==> src/rtl/ram_sync_if.sv <==
// ram_sync_if -- request/response bundle for the synchronous RAM.
//
// Signals:
//   address    : word address for read or write (ADDR_W bits)
//   write      : write request, sampled on the rising clock edge
//   write_data : data to store (WIDTH bits)
//   read       : read request, sampled on the rising clock edge
//   clear      : request a full zero-fill of the array
//   data       : registered read data (WIDTH bits)
//   data_valid : one-cycle strobe marking a fresh read result in data
//   busy       : high while a zero-fill runs; all requests are ignored
//
// Modports:
//   master : the requester (CPU memory-access stage / testbench)
//   slave  : the RAM itself
interface ram_sync_if #(
  parameter int WIDTH  = 8,
  parameter int ADDR_W = 8
);
  logic [ADDR_W-1:0] address;
  logic              write;
  logic [WIDTH-1:0]  write_data;
  logic              read;
  logic              clear;
  logic [WIDTH-1:0]  data;
  logic              data_valid;
  logic              busy;

  modport master (
    output address, write, write_data, read, clear,
    input  data, data_valid, busy
  );

  modport slave (
    input  address, write, write_data, read, clear,
    output data, data_valid, busy
  );
endinterface

==> src/rtl/ram_sync.sv <==
// ram_sync -- parametrised synchronous single-port RAM with registered read,
// automatic zero-fill after reset or on request, and defined out-of-range
// behaviour (writes dropped, reads return zero).
//
// Parameters:
//   WIDTH  : data word width in bits
//   DEPTH  : number of words (need not be a power of two)
//   ADDR_W : address width, 2**ADDR_W >= DEPTH
//
// Ports:
//   clk   : rising-edge clock
//   rst_n : asynchronous active-low reset; restarts the zero-fill
//   bus   : ram_sync_if slave modport (requests in, data/data_valid/busy out)
module ram_sync #(
  parameter int WIDTH  = 8,
  parameter int DEPTH  = 256,
  parameter int ADDR_W = 8
) (
  input  logic       clk,
  input  logic       rst_n,
  ram_sync_if.slave  bus
);

  typedef enum logic {
    CLEAR,
    IDLE
  } state_t;

  // DEPTH widened by one bit so address == DEPTH compares correctly when
  // DEPTH is exactly 2**ADDR_W.
  localparam logic [ADDR_W:0]   DEPTH_EXT = DEPTH[ADDR_W:0];
  localparam int                LAST_I    = DEPTH - 1;
  localparam logic [ADDR_W-1:0] LAST      = LAST_I[ADDR_W-1:0];

  state_t            state;
  state_t            state_next;
  logic [ADDR_W-1:0] counter;
  logic [ADDR_W-1:0] counter_next;

  logic              mem_we;
  logic [ADDR_W-1:0] mem_addr;
  logic [WIDTH-1:0]  mem_wdata;
  logic              rd_en;
  logic              in_range;

  logic [WIDTH-1:0]  data_q;
  logic              data_valid_q;

  // Storage has no reset; its contents become defined only through the fill.
  logic [WIDTH-1:0]  mem [DEPTH];

  assign in_range = ({1'b0, bus.address} < DEPTH_EXT);

  // State and fill counter; reset always restarts the fill from location 0.
  always_ff @(posedge clk or negedge rst_n) begin
    if (!rst_n) begin
      state   <= CLEAR;
      counter <= '0;
    end else begin
      state   <= state_next;
      counter <= counter_next;
    end
  end

  // Next-state logic and memory port steering. In CLEAR the port is owned by
  // the fill sequence; in IDLE clear wins over read and write.
  always_comb begin
    state_next   = state;
    counter_next = counter;
    mem_we       = 1'b0;
    mem_addr     = bus.address;
    mem_wdata    = bus.write_data;
    rd_en        = 1'b0;
    case (state)
      CLEAR: begin
        mem_we       = 1'b1;
        mem_addr     = counter;
        mem_wdata    = '0;
        counter_next = counter + ADDR_W'(1);
        if (counter == LAST) begin
          state_next   = IDLE;
          counter_next = '0;
        end
      end
      IDLE: begin
        if (bus.clear) begin
          state_next   = CLEAR;
          counter_next = '0;
        end else begin
          mem_we = bus.write && in_range;
          rd_en  = bus.read;
        end
      end
      default: begin
        state_next   = CLEAR;
        counter_next = '0;
      end
    endcase
  end

  // Array write port; mem_we is only raised for in-range addresses.
  always_ff @(posedge clk) begin
    if (mem_we) begin
      mem[mem_addr] <= mem_wdata;
    end
  end

  // Registered read port. Sampling mem here sees the pre-write contents, which
  // gives read-first behaviour on a same-address read/write collision.
  always_ff @(posedge clk or negedge rst_n) begin
    if (!rst_n) begin
      data_q       <= '0;
      data_valid_q <= 1'b0;
    end else begin
      data_valid_q <= rd_en;
      if (rd_en) begin
        data_q <= in_range ? mem[bus.address] : '0;
      end
    end
  end

  assign bus.data       = data_q;
  assign bus.data_valid = data_valid_q;
  assign bus.busy       = (state == CLEAR);

endmodule

==> src/flat_wrapper.sv <==
// flat-port wrapper written by rule: the top's interface ports become plain ports
module ram_sync_flat 
#(
  parameter int WIDTH  = 8,
  parameter int DEPTH  = 256,
  parameter int ADDR_W = 8
)
  (clk, rst_n, bus_address, bus_write, bus_write_data, bus_read, bus_clear, bus_data, bus_data_valid, bus_busy);
  ram_sync_if #(.WIDTH(WIDTH), .ADDR_W(ADDR_W)) bus_i ();
  input  logic clk;
  input  logic rst_n;
  input wire logic [$bits(bus_i.address)-1:0] bus_address;
  input wire logic [$bits(bus_i.write)-1:0] bus_write;
  input wire logic [$bits(bus_i.write_data)-1:0] bus_write_data;
  input wire logic [$bits(bus_i.read)-1:0] bus_read;
  input wire logic [$bits(bus_i.clear)-1:0] bus_clear;
  output wire logic [$bits(bus_i.data)-1:0] bus_data;
  output wire logic [$bits(bus_i.data_valid)-1:0] bus_data_valid;
  output wire logic [$bits(bus_i.busy)-1:0] bus_busy;
  assign bus_i.address = bus_address;
  assign bus_i.write = bus_write;
  assign bus_i.write_data = bus_write_data;
  assign bus_i.read = bus_read;
  assign bus_i.clear = bus_clear;
  assign bus_data = bus_i.data;
  assign bus_data_valid = bus_i.data_valid;
  assign bus_busy = bus_i.busy;
  ram_sync #(.WIDTH(WIDTH), .DEPTH(DEPTH), .ADDR_W(ADDR_W)) u_core (.clk(clk), .rst_n(rst_n), .bus(bus_i));
endmodule
==> config.mk <==
export PLATFORM = ihp-sg13g2
export DESIGN_NAME = ram_sync_flat
export DESIGN_NICKNAME = d
export VERILOG_FILES = /design/src/rtl/ram_sync_if.sv /design/src/rtl/ram_sync.sv /design/src/flat_wrapper.sv
export SDC_FILE = /design/constraint.sdc
export NUM_CORES = 2
export LEC_CHECK = 0
export ABC_AREA = 1
export BUFFER_PORTS_ARGS = -buffer_cell sg13g2_buf_2
export CORE_MARGIN = 30
export CORE_UTILIZATION = 60
export DETAILED_ROUTE_END_ITERATION = 10
export HOLD_SLACK_MARGIN = 0.15
export PLACE_DENSITY = 0.89
export RECOVER_POWER = 25
export SETUP_SLACK_MARGIN = 0.1
export SYNTH_ARGS = -nofsm -noshare
export SYNTH_HDL_FRONTEND = slang
export SYNTH_SLANG_ARGS = --single-unit
==> constraint.sdc <==
create_clock -name clk -period 1.49 [get_ports clk]
set_input_delay 0.0745 -clock clk [delete_from_list [all_inputs] [get_ports clk]]
set_output_delay 0.0745 -clock clk [all_outputs]
set_load 0.02 [all_outputs]
==> flow_results.org <==
** Routing
- Routed Antenna Nets :: 0
- DR vias :: 125000
- Post-DR vias/cell :: 7.83
- After detailed routing, the wire length on Metal2 is 266000 µm.
- In the detailed route, the total length drawn on Metal4 is 199000 µm.
- Dividing the detail-routed wire length by the instance count gives 45.5 µm.
- Iter 0 DRT Violations :: 20900
- For this block, the routed nets add up to 725000 µm of wire.
- Initial DRT Pass Iterations :: 8
- After detailed routing, the Metal3 layer carries 246000 µm of wire.
- Remaining routing DRC violations :: 0

** Critical path
- The most numerous cell type found on the critical path is sg13g2_nand3_1.
- The endpoint identified for the worst register-to-register timing path is u_core.bus.data[5]$_DFFE_PN0P_.
- Buf+Inv Stages, Crit Path :: 6
- Data on the critical path arrives at its endpoint at 2.56 ns.
- Worst setup EP type :: flop
- Worst setup path endpoint :: u_core.bus.data[5]$_DFFE_PN0P_
- The slowest stage of the critical path is the sg13g2_nand3_1 cell.
- Crit. Startpoint :: bus_address[2]
- The setup check on the worst reg-to-reg path leaves a slack of -0.63 ns.
- Count of cells along the worst register-to-register path :: 12
- The worst setup path is launched from an input port.
- Logic depth of the worst path, buffers included :: 17
- Critical path's top delay family :: simple AND/OR/NAND/NOR gates
- Class of the most critical setup path :: input port to flop
- The largest single stage delay on the critical path is 0.35 ns.
- Data required time at the worst endpoint :: 1.79 ns
- Worst-path cell chain :: buf_2 -> buf_16 -> buf_16 -> buf_8 -> buf_1 -> buf_1 -> nor2_1 -> nor3_1 -> nand2b_1 -> nand2_2 -> nand2_2 -> nand3_1 -> nand3_1 -> nand3_1 -> nand3_1 -> nand3_1 -> nand2_1
- Source of the worst register-to-register timing path :: u_core.mem[82][5]$_DFFE_PP_
- In this run the worst path has a maximum fanout of 8.

** Clock tree
- In this run the clock root is driven by a sg13g2_buf_16.
- The clock reaches the later pin of the worst-skew pair after 0.47 ns.
- Clock tree from TritonCTS :: built
- The clock tree synthesis step divided the H-tree into 6 levels.
- The clock passes through at most 4 buffers.
- TritonCTS created 340 clock buffers.
- TritonCTS sink count :: 2066
- After clock tree synthesis, the clock-pin slew on the worst setup and hold paths is 0.03 ns.

** Power and ir drop
- Maximum vdd ir drop :: 31200 µV
- Int Pwr :: 118000 µW
- For this design the static power due to leakage is 7.98 µW.
- Sequential share of power :: 0.511
- Switching portion of total power :: 0.214
- For this design the total switching power over the nets is 32200 µW.
- Of the total power, the clock network draws 0.362.
- The share of total power dissipated in combinational logic is 0.127.
- In this run the power density over the cells is 618 nW/µm².

** Final layout
- Relative to the synthesized area, the layout overhead comes to 22.5%.
- Fraction of final layout cells with drive strength greater than 1 :: 0.156
- In the final layout, flip-flops and latches occupy 101000 µm².
- The layout has 10700 filler cells.
- At the end of the flow, the number of nets in the layout was 15900.
- In the final layout, the multi-input gates occupy 70500 µm².
- Measured on the finished design, the core utilization comes to 0.737.

** Status
- Outcome :: finished with violations
- The final reports fail on max-fanout violations, negative setup slack.

** Floorplanning
- The floorplan step set the die height to 635 µm.
- Effective utilization at floorplan :: 0.601
- Top-level port count :: 31
- In this run the core area contains 152 standard-cell rows.
- Count of inserted tapcells :: 0
- The core region is 330000 µm².
- Die Width :: 635 µm
- Die Footprint :: 403000 µm²

** Hold path
- Classification of the worst-slack hold path :: flop to flop

** Synth
- Synthesized area :: 198000 µm²
- Sorting the synthesized cells by area gives the leading types as sg13g2_dfrbpq_1 51%, sg13g2_o21ai_1 12%, sg13g2_nand2_1 10%.
- Counting flops and latches in the post-synthesis netlist gives 2066.
- The number of different library cells used by synthesis comes to 27.
- Area share of the largest cell type after synthesis :: 0.510
- Syn avg cell area :: 16.4 µm²
- Synth area leader :: sg13g2_dfrbpq_1
- Synthesis produced a netlist whose cell count is 12100.
- For this run, the number of Yosys warnings is 1.
- Of the synthesized area, sequential elements account for 0.510.

** GRT
- Initial antenna violation count :: 2
- Vias in the first global route :: 109000
- In the global route stage, overall resource usage came out at 0.199.
- For this run the aggregate overflow at the end of global routing stands at 0.
- Entering global routing, the biggest net connects 17 pins.
- The first global-routing pass estimated 928000 µm of wire.

** Timing
- Hold Slack :: 0.287 ns
- The max-fanout violation count is 1.
- Post-Route Skew :: 0.0258 ns
- Highest clock rate :: 444 MHz
- Dividing the final minimum period by the clock period gives 1.51.
- Sum of negative setup slack :: -680.13 ns
- Setup repair after global routing could not meet its margin everywhere.
- Measured against its own limit, the worst slew margin works out to 0.821.
- The number of max-slew violations in the final report was 0.
- Final setup violation count :: 2058
- The total count of hold-check failures in the final report came to 0.
- In the post-route analysis, the smallest setup slack over all paths is -0.764 ns.
- Counting I/O delays and the setup requirement, the final critical path takes 2.25 ns.
- Actual transition at the worst max-transition pin :: 0.449 ns

** Placement
- Minimum setup slack after placement :: -1.19 ns
- Placed wire-length estimate after detailed placement :: 342000 µm
- The congestion estimate from routability-driven global placement came to 0.507.
- Port bufs :: 30

** Run
- Max-cap violations in this run came to 0.
==> through the flow <==
step	instance area, µm²	total power [µW]	cells
2_1_floorplan	213000	85500	14200
3_5_place_dp	219000	89900	15200
5_1_grt	243000	151000	15900
3_3_place_gp	219000	89600	15200
4_1_cts	241000	144000	15800
6_report	243000	150000	15900
==> worst min-delay path, cell delays in order, from the launching register on <==
cell             delay [ns]
sg13g2_dfrbpq_1        0.18
sg13g2_nand2_1         0.04
sg13g2_o21ai_1         0.04
==> cell usage in the layout (no fill, tap or decap) <==
cell                  instances
sg13g2_nor3_1                37
sg13g2_nor2_1               175
sg13g2_inv_2                 17
sg13g2_buf_1                989
sg13g2_a21oi_2               13
sg13g2_buf_2                489
sg13g2_nand3b_1              98
sg13g2_nand3_1             1269
sg13g2_antennanp              1
sg13g2_nor2_2                41
sg13g2_dfrbpq_1            2053
sg13g2_inv_8                  1
sg13g2_nor3_2                 1
sg13g2_a21oi_1              507
sg13g2_mux2_1                 1
sg13g2_nand2b_1             499
sg13g2_nand2_1             2690
sg13g2_tiehi               2048
sg13g2_dlygate4sd3_1         15
sg13g2_buf_16               461
sg13g2_buf_8                534
sg13g2_nand2_2              336
sg13g2_nor2b_2                2
sg13g2_o21ai_1             2521
sg13g2_buf_4                571
sg13g2_nand2b_2               2
sg13g2_and3_1                 2
sg13g2_a21o_1                 9
sg13g2_nor2b_1                9
sg13g2_inv_4                  6
sg13g2_dfrbpq_2              13
sg13g2_a21o_2                 1
sg13g2_inv_1                506
==> synth_stat cells <==
cell / n
sg13g2_tiehi: 1
sg13g2_a21o_1: 10
sg13g2_nand3b_1: 98
sg13g2_inv_4: 1
sg13g2_inv_2: 14
sg13g2_nand2_2: 190
sg13g2_dfrbpq_1: 2066
sg13g2_nor3_1: 38
sg13g2_nand3_1: 1269
sg13g2_buf_2: 73
sg13g2_nor2b_2: 2
sg13g2_inv_1: 514
sg13g2_buf_1: 224
sg13g2_and3_1: 2
sg13g2_buf_4: 354
sg13g2_buf_8: 562
sg13g2_nand2b_1: 501
sg13g2_buf_16: 84
sg13g2_nand2_1: 2836
sg13g2_inv_8: 1
sg13g2_nor2_2: 20
sg13g2_mux2_1: 1
sg13g2_o21ai_1: 2521
sg13g2_a21oi_2: 7
sg13g2_nor2b_1: 9
sg13g2_a21oi_1: 513
sg13g2_nor2_1: 196
==> cell families after synthesis <==
logic type | after synthesis | share of synthesized area
and+or+nand+nor | 5161 | 0.212
muxes | 1 | 0.0000914
DFF | 2066 | 0.510
buffers and inverters | 1827 | 0.138
AOI/OAI and AO/OA | 3051 | 0.140
other | 1 | 0.0000366
==> power by group through the flow <==
stage | registers (µW) | logic [µW] | clock network (µW)
6_report | 76700 | 19100 | 54500
5_1_grt | 76700 | 19100 | 55200
4_1_cts | 76700 | 15500 | 51800
3_5_place_dp | 77200 | 12700 | 0
3_3_place_gp | 77200 | 12400 | 0
2_1_floorplan | 77100 | 8380 | 0
==> registers in the layout, summed over array words and instances, names as in the netlist <==
| name | cells |
|---|---|
| u_core.state | 1 |
| u_core.mem | 2048 |
| u_core.counter | 8 |
| u_core.bus.data | 8 |
| u_core.bus.data_valid | 1 |
==> metal layers <==
metal   GRT usage  part of all wire
Metal5    0.00405             0.018
Metal3      0.254              0.34
Metal4      0.104              0.27
Metal2      0.462              0.37
==> repair_timing <==
action,4_1_cts,5_1_grt
cloned,0,0
pin swaps,202,120
hold buffers,15,0
hold endpoints to repair,731,0
setup buffers,187,124
endpoints found under the setup margin,2056,2058
resized for setup,476,166
==> final cells by class <==
type / instances / share of cell area
antenna: 1 / 0.0000224
clock buffer: 350 / 0.0653
inverter: 530 / 0.0122
multi-input combinational: 8213 / 0.290
sequential: 2066 / 0.416
tie: 2048 / 0.0611
timing repair buffer: 2709 / 0.155
==> worst min path at each step <==
stage / from / end / slack [ns] / depth (start not counted)
floorplan: rst_n / u_core.bus.data[0]$_DFFE_PN0P_ / 0.17 / 0
global placement: u_core.mem[251][6]$_DFFE_PP_ / u_core.mem[251][6]$_DFFE_PP_ / 0.27 / 2
global route: bus_address[6] / u_core.mem[0][0]$_DFFE_PP_ / 0.22 / 10
CTS: bus_address[6] / u_core.mem[9][7]$_DFFE_PP_ / 0.18 / 10
finish: u_core.mem[185][5]$_DFFE_PP_ / u_core.mem[185][5]$_DFFE_PP_ / 0.29 / 2
detailed placement: u_core.mem[147][4]$_DFFE_PP_ / u_core.mem[147][4]$_DFFE_PP_ / 0.28 / 2
Note: power is estimated with default switching activity, not from simulation.
